<file path="config.mk">
export PLATFORM = ihp-sg13g2
export DESIGN_NAME = pipeline_hazard_ctrl
export DESIGN_NICKNAME = d
export VERILOG_FILES = /design/src/rtl/pipeline_hazard_ctrl.sv
export SDC_FILE = /design/constraint.sdc
export NUM_CORES = 1
export LEC_CHECK = 0
export ABC_CLOCK_PERIOD_IN_PS = 2700
export BUFFER_PORTS_ARGS = -buffer_cell sg13g2_buf_2
export CAP_MARGIN = 0
export CORE_MARGIN = 20
export CORE_UTILIZATION = 44
export CTS_CLUSTER_SIZE = 5
export DETAILED_ROUTE_END_ITERATION = 12
export PLACE_DENSITY_LB_ADDON = 0.08
export SLEW_MARGIN = 5
export SYNTH_ARGS = -nofsm -noshare
export SYNTH_HDL_FRONTEND = slang
export SYNTH_SLANG_ARGS = --single-unit
</file>
<file path="constraint.sdc">
create_clock -name clk -period 2.7 [get_ports clk]
set_input_delay 0.54 -clock clk [delete_from_list [all_inputs] [get_ports clk]]
set_output_delay 0.54 -clock clk [all_outputs]
set_load 0.02 [all_outputs]
</file>
<file path="src/rtl/pipeline_hazard_ctrl.sv">
// Stall/flush sequencer for the four pipeline stage registers and the PC.
// Optional performance counters are built only when HAZARD_PERF_CNT_EN is defined.
module pipeline_hazard_ctrl #(
  parameter int REG_ADDR_WIDTH = 5,
  parameter int WAIT_CNT_WIDTH = 8,
  parameter int MEM_TIMEOUT    = 200
) (
  input  logic                      clk,
  input  logic                      rst,
  input  logic [REG_ADDR_WIDTH-1:0] dec_rs_addr,
  input  logic [REG_ADDR_WIDTH-1:0] dec_rt_addr,
  input  logic                      dec_rs_used,
  input  logic                      dec_rt_used,
  input  logic                      exec_mem_enable,
  input  logic                      exec_mem_rw,
  input  logic                      exec_wb_reg,
  input  logic [REG_ADDR_WIDTH-1:0] exec_write_addr,
  input  logic                      exec_branch_taken,
  input  logic                      free_list_empty,
  input  logic                      mem_req,
  input  logic                      mem_ready,
  output logic                      pc_stall,
  output logic                      pc_redirect,
  output logic                      stall_f2d,
  output logic                      flush_f2d,
  output logic                      stall_d2e,
  output logic                      flush_d2e,
  output logic                      stall_e2m,
  output logic                      flush_e2m,
  output logic                      stall_m2w,
  output logic                      flush_m2w,
  output logic                      mem_timeout,
  output logic [31:0]               perf_stall_cycles,
  output logic [31:0]               perf_flush_count
);

  typedef enum logic [1:0] {ST_RUN, ST_MEM_WAIT, ST_REDIRECT} state_t;

  localparam logic [WAIT_CNT_WIDTH-1:0] TIMEOUT_CNT = WAIT_CNT_WIDTH'(MEM_TIMEOUT);

  state_t                    state_reg, state_next;
  logic                      redirect_pending_reg, redirect_pending_next;
  logic [WAIT_CNT_WIDTH-1:0] wait_cnt_reg, wait_cnt_next;
  logic                      mem_timeout_reg;

  logic mem_wait, rs_match, rt_match, load_use, squash_f2d;

  assign mem_wait = mem_req && !mem_ready;
  assign rs_match = dec_rs_used && (dec_rs_addr == exec_write_addr);
  assign rt_match = dec_rt_used && (dec_rt_addr == exec_write_addr);
  // r0 is hardwired zero, so a load targeting it never creates a dependency
  assign load_use = exec_mem_enable && !exec_mem_rw && exec_wb_reg &&
                    (exec_write_addr != '0) && (rs_match || rt_match);

  always_comb begin
    pc_stall              = 1'b0;
    pc_redirect           = 1'b0;
    stall_f2d             = 1'b0;
    flush_f2d             = 1'b0;
    stall_d2e             = 1'b0;
    flush_d2e             = 1'b0;
    stall_e2m             = 1'b0;
    flush_e2m             = 1'b0;
    stall_m2w             = 1'b0;
    flush_m2w             = 1'b0;
    squash_f2d            = 1'b0;
    state_next            = state_reg;
    redirect_pending_next = redirect_pending_reg;
    wait_cnt_next         = '0;

    if (rst) begin
      flush_f2d = 1'b1;
      flush_d2e = 1'b1;
      flush_e2m = 1'b1;
      flush_m2w = 1'b1;
    end else if (mem_wait) begin
      // Branch in execute is held, not acted on, until memory completes
      pc_stall   = 1'b1;
      stall_f2d  = 1'b1;
      stall_d2e  = 1'b1;
      stall_e2m  = 1'b1;
      flush_m2w  = 1'b1;
      state_next = ST_MEM_WAIT;
      if (state_reg == ST_REDIRECT) redirect_pending_next = 1'b1;
      wait_cnt_next = (wait_cnt_reg == '1) ? wait_cnt_reg : wait_cnt_reg + 1'b1;
    end else begin
      // Squash the wrong-path fetch left over from a redirect
      squash_f2d = (state_reg == ST_REDIRECT) ||
                   ((state_reg == ST_MEM_WAIT) && redirect_pending_reg);
      flush_f2d             = squash_f2d;
      redirect_pending_next = 1'b0;
      state_next            = ST_RUN;
      if (exec_branch_taken) begin
        pc_redirect = 1'b1;
        flush_f2d   = 1'b1;
        flush_d2e   = 1'b1;
        state_next  = ST_REDIRECT;
      end else if (load_use || free_list_empty) begin
        pc_stall  = 1'b1;
        stall_f2d = !squash_f2d;
        flush_d2e = 1'b1;
      end
    end
  end

  always_ff @(posedge clk) begin
    if (rst) begin
      state_reg            <= ST_RUN;
      redirect_pending_reg <= 1'b0;
      wait_cnt_reg         <= '0;
      mem_timeout_reg      <= 1'b0;
    end else begin
      state_reg            <= state_next;
      redirect_pending_reg <= redirect_pending_next;
      wait_cnt_reg         <= wait_cnt_next;
      if (mem_wait && (wait_cnt_next == TIMEOUT_CNT)) mem_timeout_reg <= 1'b1;
    end
  end

  assign mem_timeout = mem_timeout_reg;

`ifdef HAZARD_PERF_CNT_EN
  logic [31:0] perf_stall_reg, perf_flush_reg;

  always_ff @(posedge clk) begin
    if (rst) begin
      perf_stall_reg <= '0;
      perf_flush_reg <= '0;
    end else begin
      if (pc_stall && (perf_stall_reg != '1))    perf_stall_reg <= perf_stall_reg + 1'b1;
      if (pc_redirect && (perf_flush_reg != '1)) perf_flush_reg <= perf_flush_reg + 1'b1;
    end
  end

  assign perf_stall_cycles = perf_stall_reg;
  assign perf_flush_count  = perf_flush_reg;
`else
  assign perf_stall_cycles = '0;
  assign perf_flush_count  = '0;
`endif

endmodule

</file>
Yosys cells after proc, flatten, opt, wreduce, memory -nomap -nowiden

Cells that the tools add are included.

Input bits: 26
Output and inout bits: 75
Bits in registers: 12

Equality and inequality tests: 6
Bitwise operators: 1
Add/subtract/negate cells: 1
Mux-type cells: 26
Reduce and logical (&&, ||, !) cells: 18

Operators with widths:

| kind                                                                  | count |
|---|---|
| 8-bit 2-to-1 mux                                                      | 3 |
| 1-bit 2-to-1 mux                                                      | 22 |
| 8-bit equality test, second input constant                            | 2 |
| 5-bit equality test                                                   | 2 |
| 1-bit logical AND                                                     | 9 |
| 8-bit by 1-bit adder with 8-bit output, second input constant         | 1 |
| 5-bit nonzero test                                                    | 1 |
| 2-bit OR reduction                                                    | 2 |
| 1-bit zero test                                                       | 3 |
| 1-bit logical OR                                                      | 3 |
| 2-bit by 1-bit equality test with 1-bit output, second input constant | 1 |
| 2-bit equality test, second input constant                            | 1 |
| 2-bit 2-to-1 mux                                                      | 1 |
| 1-bit inverter                                                        | 1 |

Depth between registers and ports, before layout

Gate-level depths: netlist of run 1.

Depth after elaboration: 10
Mapped depth: 5
Gate-level depth less buffers: 5

Least setup slack after synthesis of run 1

OpenSTA, ideal clock, no wires.

Kind: input -> output
From: input exec_write_addr[0]
To: output pc_stall
Setup slack: 1.033 ns
Cell stages on the path: 4
Data arrival time: 1.127 ns
Data required time: 2.160 ns
Path through: xor2_1 -> nor4_1 -> a22oi_1 -> o21ai_1

Word-level cells in the longest chain between the ends: 9

RTL lines:

| element                                | RTL line | text |
|---|---|---|
| from (decl)                            | 17       | `input logic [REG_ADDR_WIDTH-1:0] exec_write_addr,` |
| 5-bit equality test (on tied branches) | 49, 50   |  |
| 1-bit logical AND (on tied branches)   | 49, 50   |  |
| 1-bit logical OR                       | 53       | `(exec_write_addr != '0) && (rs_match \|\| rt_match);` |
| 1-bit logical AND *                    | 53       |  |
| 1-bit logical OR *                     | 98       | `end else if (load_use \|\| free_list_empty) begin` |
| 1-bit 2-to-1 mux *                     | 98       |  |
| 1-bit 2-to-1 mux *                     | 93       | `if (exec_branch_taken) begin` |
| 1-bit 2-to-1 mux *                     | 76       | `end else if (mem_wait) begin` |
| 1-bit 2-to-1 mux *                     | 71       | `if (rst) begin` |
| to (decl)                              | 22       | `output logic pc_stall,` |

Every way passes the cells marked *; elsewhere a longest branch is shown, timed or not.

Worst setup path in the final report of run 1

From: input exec_write_addr[0]
To: output stall_f2d

Word-level cells in the longest chain between the ends: 9

RTL lines:

| element                                | RTL line | text |
|---|---|---|
| 5-bit equality test (on tied branches) | 49, 50   |  |
| 1-bit logical AND (on tied branches)   | 49, 50   |  |
| 1-bit logical OR                       | 53       |  |
| 1-bit logical AND *                    | 53       |  |
| 1-bit logical OR *                     | 98       |  |
| 1-bit 2-to-1 mux *                     | 98       |  |
| 1-bit 2-to-1 mux *                     | 93       |  |
| 1-bit 2-to-1 mux *                     | 76       |  |
| 1-bit 2-to-1 mux *                     | 71       |  |
| to (decl)                              | 24       | `output logic stall_f2d,` |

Marks and branches as above.

==> flow_summary_export.csv, run 1 <==
group,metric,value,unit
outcome,outcome,"finished clean",
finish,drive_gt1_share,19.3,%
detailed_routing,antenna_left,0,
setup_path,path_depth,6,
sta,min_period,1.82,ns
placement,place.gp.congestion,0.605,
sta,hold_viol,0,
global_routing,antenna_found_initial,0,
setup_path,slowest_delay,0.17,ns
setup_path,cp-end-kind,"primary output",
hold_path,whs_endpoint,"redirect_pending_reg$_SDFFE_PP0P_",
setup_path,cp_cell_sequence,"buf_2 > xor2_1 > nor4_1 > a22oi_1 > o21ai_1 > buf_2",
finish,post-route-util,58.0,%
logic_synthesis,ys_ff_latch,12,
clock_tree,clk_pin_slew,0.06,ns
clock_tree,max-clock-path-buffers,2,
floorplan,dieArea,11000,um^2
logic_synthesis,synth_comb_area_leader,"buffers and inverters",
setup_path,ff2ff_setup_slack,1.48,ns
sta,grt_setup_unrepaired,"false",
clock_tree,cts_tree,"built",
sta,tightest_slew,0.335,ns
sta,drv_fanout,0,
logic_synthesis,synthTopCellsByArea,"dfrbpq_1 32%, buf_1 27%, xor2_1 7.8%, a21oi_1 6.4%, xnor2_1 3.1%",
sta,finClkSkew,0.00487,ns
placement,place_area,2230,um^2
logic_synthesis,synthDistinctLibCells,26,
logic_synthesis,synth_cells,156,
setup_path,r2r_end,"wait_cnt_reg[0]$_SDFF_PP0_",
finish,fin_nets,230,
sta,min_period_over_period,67.6,%
clock_tree,postCtsSetupRepairBufs,0,
clock_tree,cts_buffers,3,
sta,setup-violations-final,0,
logic_synthesis,yosysWarnings,1,
sta,tns,0,ns
floorplan,core_area,3890,um^2
global_routing,grt_pass1_wl,6440,um
placement,port_buffers,35,
global_routing,grt_max_degree,9,
clock_tree,cts.sinks,12,
clock_tree,insertion_delay,0.16,ns
logic_synthesis,synth_top_area_cell,"dfrbpq_1",
logic_synthesis,avgSynthCellArea,11.9,um^2
setup_path,path_delay_family,"compound AO/OA/AOI/OAI gates",
setup_path,cp_max_fo,3,
finish,antenna_cells,0,
setup_path,worstSetupPathType,"in -> out",
detailed_routing,drt-pass1-iter-count,2,
global_routing,grt_pass1_vias,874,
sta,relSlewSlack,86.6,%
detailed_routing,initialDrtViolationCount,31,
setup_path,required,2.16,ns
logic_synthesis,yosysSeqAreaShare,31.7,%
logic_synthesis,synthesis.area,1850,um^2
setup_path,critPathBufInv,2,
power,p_per_area,172,nW/um^2
power,ir_worst_vdd,1.37,mV
hold_path,hp-class,"reg -> reg",
setup_path,crit_slowest_cell,"nor4_1",
power,power,0.387,mW
setup_path,cpMostUsedCell,"buf_2",
placement,dp_cells,199,
finish,largest_register_ffs,8,
placement,dp_hpwl,4180,um
finish,fin_cells,202,
finish,design_area,2260,um^2
job,cap_violations,0,
hold_path,hp-start,"redirect_pending_reg$_SDFFE_PP0P_",
sta,finalMaxSlewViolations,0,
floorplan,pin_count,101,
logic_synthesis,synth_top_area_share,31.7,%
floorplan,die_w,105,um
power,p_leak,108,nW
logic_synthesis,synthSimpleGateAreaFrac,17.8,%
logic_synthesis,synth_compound_area_share,10.3,%
global_routing,grt.overflow.total,0,
logic_synthesis,synth_xor_area_share,11.0,%
setup_path,arrival,1.28,ns
clock_tree,hold_buffers,0,
clock_tree,cts_root_buffer,"buf_2",
sta,max_freq,0.548,GHz
logic_synthesis,synth.mux.area_fraction,0,%
setup_path,rr_worst_depth,4,
floorplan,start_util,47.6,%
setup_path,worst_setup_path_start_kind,"primary input",
floorplan,taps,0,
detailed_routing,routed_wl,4610,um
detailed_routing,drcViolationCount,0,
clock_tree,htreeDepth,1,
detailed_routing,routed-via-count,821,
setup_path,timing.rr.start,"wait_cnt_reg[0]$_SDFF_PP0_",
hold_path,hold_depth,2,
detailed_routing,via_per_inst,4.06,
floorplan,die_height,105,um
detailed_routing,post_drt_wl_per_cell,22.8,um
clock_tree,cts.repair.resized,0,
global_routing,grtUsageTotal,5.51,%
finish,area_growth,21.7,%
floorplan,placementRows,16,
[cell usage after synthesis]
cell type   n
buf_1      68
or2_1       1
tielo       1
o21ai_1     4
tiehi       1
nand2_1     4
xnor2_1     4
nor2_1      4
nor2b_1     1
nor2_2      1
nand3b_1    3
a22oi_1     1
nor4_1      3
nand2b_1    5
nor3_1      3
a21oi_1    13
dfrbpq_1   12
nand3_1     2
and4_1      1
and2_1      2
nand4_1     2
and3_1      1
or4_1       1
inv_1       6
xor2_1     10
a21o_1      2
[tightest hold or removal path, stage by stage, from the launching register on]
cell and delay [ns]:
dfrbpq_1 0.19, inv_1 0.03, a21oi_1 0.05
[cells by family (layout without fill, tap and decap cells)]
group | count (synthesis) | in the layout
other | 2 | 77
xor gates and xnor gates | 14 | 14
AOI/OAI and AO/OA | 20 | 20
and+or+nand+nor | 34 | 34
DFF | 12 | 12
buffers and inverters | 74 | 45
[how the worst max path moves through the flow]
stage / start / endpoint / slack [ns]
after floorplan: exec_write_addr[0] / pc_stall / 1.03
after global placement: exec_write_addr[0] / pc_stall / 0.90
after detailed placement: exec_write_addr[0] / stall_f2d / 0.88
after CTS: exec_write_addr[0] / stall_f2d / 0.88
after global routing: exec_write_addr[4] / stall_f2d / 0.81
final: exec_write_addr[0] / stall_f2d / 0.88
[placed cells by master, fill, tap and decap left out, drive strengths merged, types with 3 or more instances in the layout]
master / count
tielo: 65
buf: 39
nor4: 3
xnor2: 4
a21oi: 13
o21ai: 4
inv: 6
nand3b: 3
nand2b: 5
nor2: 5
nor3: 3
nand2: 4
xor2: 10
dfrbpq: 12
tiehi: 12
[metal layers]
| layer | wire length (um) | GRT usage, % | up-vias | part of all wire [%] |
|---|---|---|---|---|
| Metal2 | 2510 | 13.8 | 357 | 54 |
| Metal3 | 2100 | 8.87 | 0 | 46 |
| Metal4 | 0 | 0 | 0 | 0 |
| Metal1 | - | - | 464 | - |
| Metal5 | 0 | 0 | - | 0 |
[final cells by class]
cell class,instances,area [um^2]
repair buffers,36,325
fillers,228,1630
clock buffers,3,27.2
flip-flops and latches,12,588
inverters,6,32.7
multi-input cells,68,724
tie cells,77,559
[stage by stage]
step,hold slack [ns],setup slack [ns]
3_3_place_gp,0.288,0.905
3_5_place_dp,0.287,0.880
2_1_floorplan,0.270,1.03
6_report,0.299,0.876
4_1_cts,0.306,0.877
5_1_grt,0.327,0.809
[power breakdown]
part / switching, mW / internal (mW) / total (mW)
Clock: 0.0341 / 0.0222 / 0.0565
Sequential: 0.000980 / 0.241 / 0.242
Combinational: 0.0652 / 0.0235 / 0.0887
Total: 0.100 / 0.286 / 0.387
Power figures use the tool's default switching activity.
==> run 2: changes to the inputs <==
--- a/config.mk
+++ b/config.mk
@@ -5,11 +5,12 @@
 export SDC_FILE = /design/constraint.sdc
 export NUM_CORES = 1
 export LEC_CHECK = 0
-export ABC_CLOCK_PERIOD_IN_PS = 2700
+export ABC_AREA = 1
+export ABC_CLOCK_PERIOD_IN_PS = 1900
 export BUFFER_PORTS_ARGS = -buffer_cell sg13g2_buf_2
 export CAP_MARGIN = 0
 export CORE_MARGIN = 20
-export CORE_UTILIZATION = 44
+export CORE_UTILIZATION = 41
 export CTS_CLUSTER_SIZE = 5
 export DETAILED_ROUTE_END_ITERATION = 12
 export PLACE_DENSITY_LB_ADDON = 0.08
==> constraint.sdc (replaced) <==
create_clock -name clk -period 1.9 [get_ports clk]
set_input_delay 0.38 -clock clk [delete_from_list [all_inputs] [get_ports clk]]
set_output_delay 0.38 -clock clk [all_outputs]
set_load 0.02 [all_outputs]
==> flow_summary_export.csv, run 2 <==
group,metric,value,unit
setup_path,cp-end-kind,"primary output",
global_routing,grt_max_degree,9,
floorplan,core_area,4380,um^2
finish,antenna_cells,0,
sta,hold_viol,0,
sta,relSlewSlack,89.8,%
setup_path,required,1.52,ns
sta,drv_fanout,0,
sta,min_period,1.52,ns
clock_tree,cts_tree,"built",
logic_synthesis,synth_commonest_cells,"67 x buf_1, 16 x inv_1, 14 x nor2_1",
logic_synthesis,avgSynthCellArea,11.0,um^2
hold_path,hp-class,"reg -> reg",
hold_path,whs_endpoint,"mem_timeout$_SDFFE_PP0P_",
detailed_routing,routed_wl,4440,um
logic_synthesis,synth_top_area_cell,"dfrbpq_1",
job,cap_violations,0,
global_routing,grt_pass1_wl,6560,um
sta,min_period_over_period,79.9,%
sta,finClkSkew,0.00177,ns
setup_path,worst_setup_path_start_kind,"primary input",
floorplan,pin_count,101,
global_routing,grtUsageTotal,5.29,%
setup_path,ff2ff_setup_slack,0.68,ns
logic_synthesis,synthesis.area,1930,um^2
logic_synthesis,synth.most_common_cell,"buf_1",
setup_path,cp_cell_sequence,"buf_2 > xor2_1 > nor4_1 > nand2_1 > nand2_1 > nand2_1 > nand2b_1 > nor2_1 > nor2_1 > buf_2",
sta,setup-violations-final,0,
clock_tree,cts.sinks,12,
detailed_routing,drcViolationCount,0,
floorplan,dieArea,11800,um^2
floorplan,die_height,109,um
detailed_routing,routed-wl-metal3,1940,um
setup_path,arrival,1.14,ns
finish,fin_nets,249,
setup_path,rr_worst_depth,8,
setup_path,critPathBufInv,2,
floorplan,placementRows,17,
power,p_leak,134,nW
setup_path,worstSetupPathType,"in -> out",
detailed_routing,antenna_left,0,
clock_tree,clk_pin_slew,0.06,ns
sta,holdWs,0.300,ns
logic_synthesis,synth_top_flop_cell,"dfrbpq_1",
detailed_routing,route.metal4.wl,30,um
finish,layout_commonest_cell,"tielo",
setup_path,slowest_delay,0.15,ns
finish,final_cell_mix,"65 x tielo, 38 x buf_2, 16 x inv_1",
sta,tightest_slew,0.256,ns
finish,post-route-util,53.0,%
detailed_routing,via_per_inst,3.80,
power,ir_worst_vdd,1.40,mV
placement,port_buffers,35,
global_routing,antenna_found_initial,0,
sta,grt_setup_unrepaired,"false",
detailed_routing,routed-via-count,839,
detailed_routing,post_drt_wl_per_cell,20.1,um
floorplan,start_util,44.0,%
clock_tree,postCtsSetupRepairBufs,0,
setup_path,path_delay_family,"simple AND/OR/NAND/NOR gates",
logic_synthesis,synthTopCellsByArea,"dfrbpq_1 31%, buf_1 25%, nor2_1 5.3%, a21oi_1 4.7%, inv_1 4.5%",
placement,place.gp.congestion,0.611,
detailed_routing,wirelength_metal2,2470,um
logic_synthesis,synth_top_area_share,30.5,%
hold_path,hold_depth,2,
global_routing,grt_pass1_vias,903,
outcome,outcome,"finished clean",
floorplan,taps,0,
detailed_routing,initialDrtViolationCount,31,
logic_synthesis,yosysSeqAreaShare,30.5,%
clock_tree,cts.repair.resized,0,
logic_synthesis,ys_ff_latch,12,
floorplan,die_w,109,um
placement,dp_cells,218,
clock_tree,cts_buffers,3,
sta,finalMaxSlewViolations,0,
finish,area_growth,20.5,%
sta,tns,0,ns
setup_path,crit_slowest_cell,"nor4_1",
power,p_per_area,233,nW/um^2
logic_synthesis,yosysWarnings,1,
logic_synthesis,synthDistinctLibCells,26,
finish,fin_cells,221,
clock_tree,insertion_delay,0.16,ns
clock_tree,htreeDepth,1,
setup_path,cp_max_fo,4,
setup_path,r2r_end,"mem_timeout$_SDFFE_PP0P_",
clock_tree,hold_buffers,0,
clock_tree,max-clock-path-buffers,2,
hold_path,hp-start,"mem_timeout$_SDFFE_PP0P_",
power,power,0.542,mW
logic_synthesis,synth_cells,175,
finish,drive_gt1_share,20.8,%
detailed_routing,drt-pass1-iter-count,4,
global_routing,grt.overflow.total,0,
setup_path,cpMostUsedCell,"nand2_1",
finish,largest_register_ffs,8,
setup_path,timing.rr.start,"wait_cnt_reg[0]$_SDFF_PP0_",
sta,max_freq,0.659,GHz
detailed_routing,highest_layer,"Metal4",
clock_tree,cts_root_buffer,"buf_2",
finish,nFillCells,267,
placement,dp_hpwl,4100,um
## run 2: changes by cell type in the layout (fill, tap and decap cells not counted), sizes merged, moves of 2 or more
cell	previous run	this run
a21o	2	0
a21oi	13	10
a221oi	0	2
inv	6	18
nand2	4	14
nand2b	5	2
nand3	2	6
nand3b	3	0
nor2	5	15
nor2b	1	8
xor2	10	4
## run 2: worst max-delay path by stage
stage | end | depth (start not counted) | start | slack (ns)
finish | stall_f2d | 10 | exec_write_addr[2] | 0.38
global route | flush_d2e | 10 | exec_write_addr[4] | 0.23
CTS | stall_f2d | 10 | exec_write_addr[2] | 0.38
detailed placement | stall_f2d | 10 | exec_write_addr[2] | 0.38
global placement | flush_d2e | 10 | exec_write_addr[2] | 0.38
floorplan | stall_f2d | 6 | mem_req | 0.50
## run 2: metal layers
metal	global-route usage [%]	vias to the layer above
Metal1	-	502
Metal2	14.0	329
Metal3	8.00	8
Metal4	0	0
Metal5	0	-
## run 2: where the power goes
group | switching [mW] | total, mW | internal, mW
logic | 0.0905 | 0.121 | 0.0309
registers | 0.00108 | 0.344 | 0.343
clock network | 0.0455 | 0.0772 | 0.0315
total | 0.137 | 0.542 | 0.405
## run 2: cell families after synthesis
| family | share of synthesized area [%] |
|---|---|
| flops | 30.5 |
| xor+xnor | 5.27 |
| buf+inv | 31.8 |
| simple gates | 23.5 |
| other cells | 0.753 |
| compound gates | 8.10 |
## run 2: area by class of cell
cell class / count / area, um^2 / area share (%)
sequential: 12 / 588 / 25.3
tie: 77 / 559 / 24.1
timing repair buffer: 36 / 325 / 14.0
multi-input combinational: 75 / 711 / 30.6
inverter: 18 / 112 / 4.84
clock buffer: 3 / 27.2 / 1.17
## run 2: worst register-to-register path: stages, from the launching register on
cell and delay, ns:
dfrbpq_1 0.22, nand2_2 0.09, nor2_2 0.08, nand3_1 0.10
nor2_1 0.08, nand3_1 0.24, o21ai_1 0.12, nand3_1 0.11
a21oi_1 0.07
## run 2: stage by stage
stage / cell area [um^2] / setup WS, ns
6_report: 2320 / 0.382
3_5_place_dp: 2300 / 0.378
2_1_floorplan: 2470 / 0.499
4_1_cts: 2320 / 0.377
5_1_grt: 2320 / 0.227
3_3_place_gp: 2300 / 0.381
==> run 3: changes to the inputs <==
--- a/config.mk
+++ b/config.mk
@@ -6,11 +6,11 @@
 export NUM_CORES = 1
 export LEC_CHECK = 0
 export ABC_AREA = 1
-export ABC_CLOCK_PERIOD_IN_PS = 1900
+export ABC_CLOCK_PERIOD_IN_PS = 1300
 export BUFFER_PORTS_ARGS = -buffer_cell sg13g2_buf_2
 export CAP_MARGIN = 0
 export CORE_MARGIN = 20
-export CORE_UTILIZATION = 41
+export CORE_UTILIZATION = 37
 export CTS_CLUSTER_SIZE = 5
 export DETAILED_ROUTE_END_ITERATION = 12
 export PLACE_DENSITY_LB_ADDON = 0.08
==> constraint.sdc (replaced) <==
create_clock -name clk -period 1.3 [get_ports clk]
set_input_delay 0.26 -clock clk [delete_from_list [all_inputs] [get_ports clk]]
set_output_delay 0.26 -clock clk [all_outputs]
set_load 0.02 [all_outputs]
==> flow_summary_export.csv, run 3 (same netlist as run 2, synthesis figures left out) <==
group,metric,value,unit
outcome,outcome,"finished with violations",
outcome,violations,"setup timing",
global_routing,grt_pass1_wl,6910,um
setup_path,cp-end-kind,"primary output",
finish,area_growth,27.2,%
detailed_routing,initialDrtViolationCount,26,
clock_tree,clk_pin_slew,0.04,ns
clock_tree,insertion_delay,0.17,ns
detailed_routing,routed_wl,4840,um
detailed_routing,routed-via-count,903,
clock_tree,postCtsSetupRepairBufs,0,
setup_path,path_depth,10,
global_routing,antenna_found_initial,0,
placement,pre_cts_ws,-0.0149,ns
setup_path,rr_worst_depth,8,
sta,min_period_over_period,100,%
detailed_routing,drt-pass1-iter-count,4,
sta,min_period,1.30,ns
global_routing,grtUsageTotal,5.32,%
sta,finalMaxSlewViolations,0,
sta,grt_setup_unrepaired,"true",
power,p_leak,161,nW
floorplan,placementRows,18,
detailed_routing,route.metal4.wl,32,um
job,cap_violations,0,
setup_path,arrival,1.04,ns
placement,place.gp.congestion,0.617,
power,ir_worst_vdd,3.43,mV
finish,antenna_cells,0,
setup_path,cpMostUsedCell,"nand2_1",
floorplan,die_height,112,um
sta,finClkSkew,0.00307,ns
power,power,0.857,mW
floorplan,pin_count,101,
finish,final_cell_mix,"65 x tielo, 32 x buf_2, 14 x inv_1, 14 x nor2_1",
clock_tree,cts_buffers,3,
clock_tree,max-clock-path-buffers,2,
sta,max_freq,0.768,GHz
placement,dp_hpwl,4340,um
setup_path,path_delay_family,"simple AND/OR/NAND/NOR gates",
floorplan,taps,0,
sta,tightest_slew,0.203,ns
sta,relSlewSlack,91.9,%
global_routing,grt_pass1_vias,951,
floorplan,die_w,112,um
sta,drv_fanout,0,
setup_path,slowest_delay,0.14,ns
clock_tree,htreeDepth,1,
setup_path,required,1.04,ns
setup_path,crit_slowest_cell,"nor4_1",
finish,fin_nets,250,
setup_path,critPathBufInv,2,
finish,largest_register_ffs,8,
sta,setup_slack,-0.00182,ns
global_routing,grt_max_degree,8,
clock_tree,cts_tree,"built",
clock_tree,cts.sinks,12,
setup_path,cp_max_fo,3,
hold_path,hp-class,"in -> reg",
sta,hold_viol,0,
finish,layout_commonest_cell,"tielo",
setup_path,worstSetupPathType,"in -> out",
detailed_routing,post_drt_wl_per_cell,21.8,um
floorplan,dieArea,12600,um^2
hold_path,hold_depth,2,
detailed_routing,drcViolationCount,0,
setup_path,worst_setup_path_start_kind,"primary input",
clock_tree,cts_root_buffer,"buf_4",
global_routing,grt.overflow.total,0,
detailed_routing,via_per_inst,4.07,
power,p_per_area,350,nW/um^2
setup_path,cp_cell_sequence,"buf_2 > xor2_1 > nor4_1 > nand2_1 > nand2_1 > nand2_1 > nand2b_1 > nor2_1 > nor2_1 > buf_2",
floorplan,core_area,4900,um^2
sta,setup-violations-final,1,
floorplan,start_util,39.3,%
detailed_routing,routed-wl-metal3,1880,um
detailed_routing,wirelength_metal2,2920,um
placement,port_buffers,35,
detailed_routing,antenna_left,0,
finish,drive_gt1_share,22.1,%
-- run 3: changes by cell type in the layout (fill, tap and decap cells not counted) --
cell    previous run  this run
nor4_1             3         2
buf_16             0         2
inv_2              1         2
inv_1             16        14
nor4_2             0         1
inv_4              0         1
buf_2             38        32
buf_1              1         2
buf_8              0         1
buf_4              0         3
-- run 3: area by class of cell --
class                           count  area, um^2
Sequential cell                    12         588
Tie cell                           77         559
Fill cell                         309        2450
Multi-Input combinational cell     75         722
Inverter                           18         120
Clock buffer                        3        43.5
Timing Repair Buffer               37         419
-- run 3: metrics by stage --
step,util [%],TNS [ns],area (um^2),std cells,hold WS [ns]
floorplan,-,0,2470,250,0.269
global placement,47.0,0,2300,219,0.280
detailed placement,47.0,-0.0149,2300,219,0.287
CTS,48.4,0,2370,222,0.226
global route,50.0,-0.217,2450,222,0.219
finish,50.0,-0.00182,2450,222,0.230
-- run 3: worst register-to-register path, delay by kind of cell, from the launching register on --
kind               cells  stage delay [ns]
AOI/OAI and AO/OA      2             0.18
DFF                    1             0.21
and+or+nand+nor        6             0.65
-- run 3: timing repair --
item | CTS | global route
pin swaps | 5 | 2
gates resized for setup | 3 | 6
hold buffers | 0 | 0
setup endpoints to repair | 1 | 3
-- run 3: final timing paths --
check | slack (ns) | endpoint | start
worst min register to register | 0.29 | redirect_pending_reg$_SDFFE_PP0P_ | redirect_pending_reg$_SDFFE_PP0P_
worst max-delay path | -0.002 | flush_d2e | exec_write_addr[0]
worst max register to register | 0.12 | mem_timeout$_SDFFE_PP0P_ | wait_cnt_reg[0]$_SDFF_PP0_
worst min-delay path | 0.23 | mem_timeout$_SDFFE_PP0P_ | rst
-- run 3: where the power goes --
group / switching [mW] / internal, mW
clock: 0.0725 / 0.0848
sequential: 0.00163 / 0.503
combinational: 0.137 / 0.0578
-- run 3: per-layer routing --
metal   vias up  part of all wire (%)  track usage [%]
Metal2      389                    60             14.7
Metal3       10                    39             7.50
Metal1      504                     -                -
Metal5        -                     0                0
Metal4        0                  0.66                0
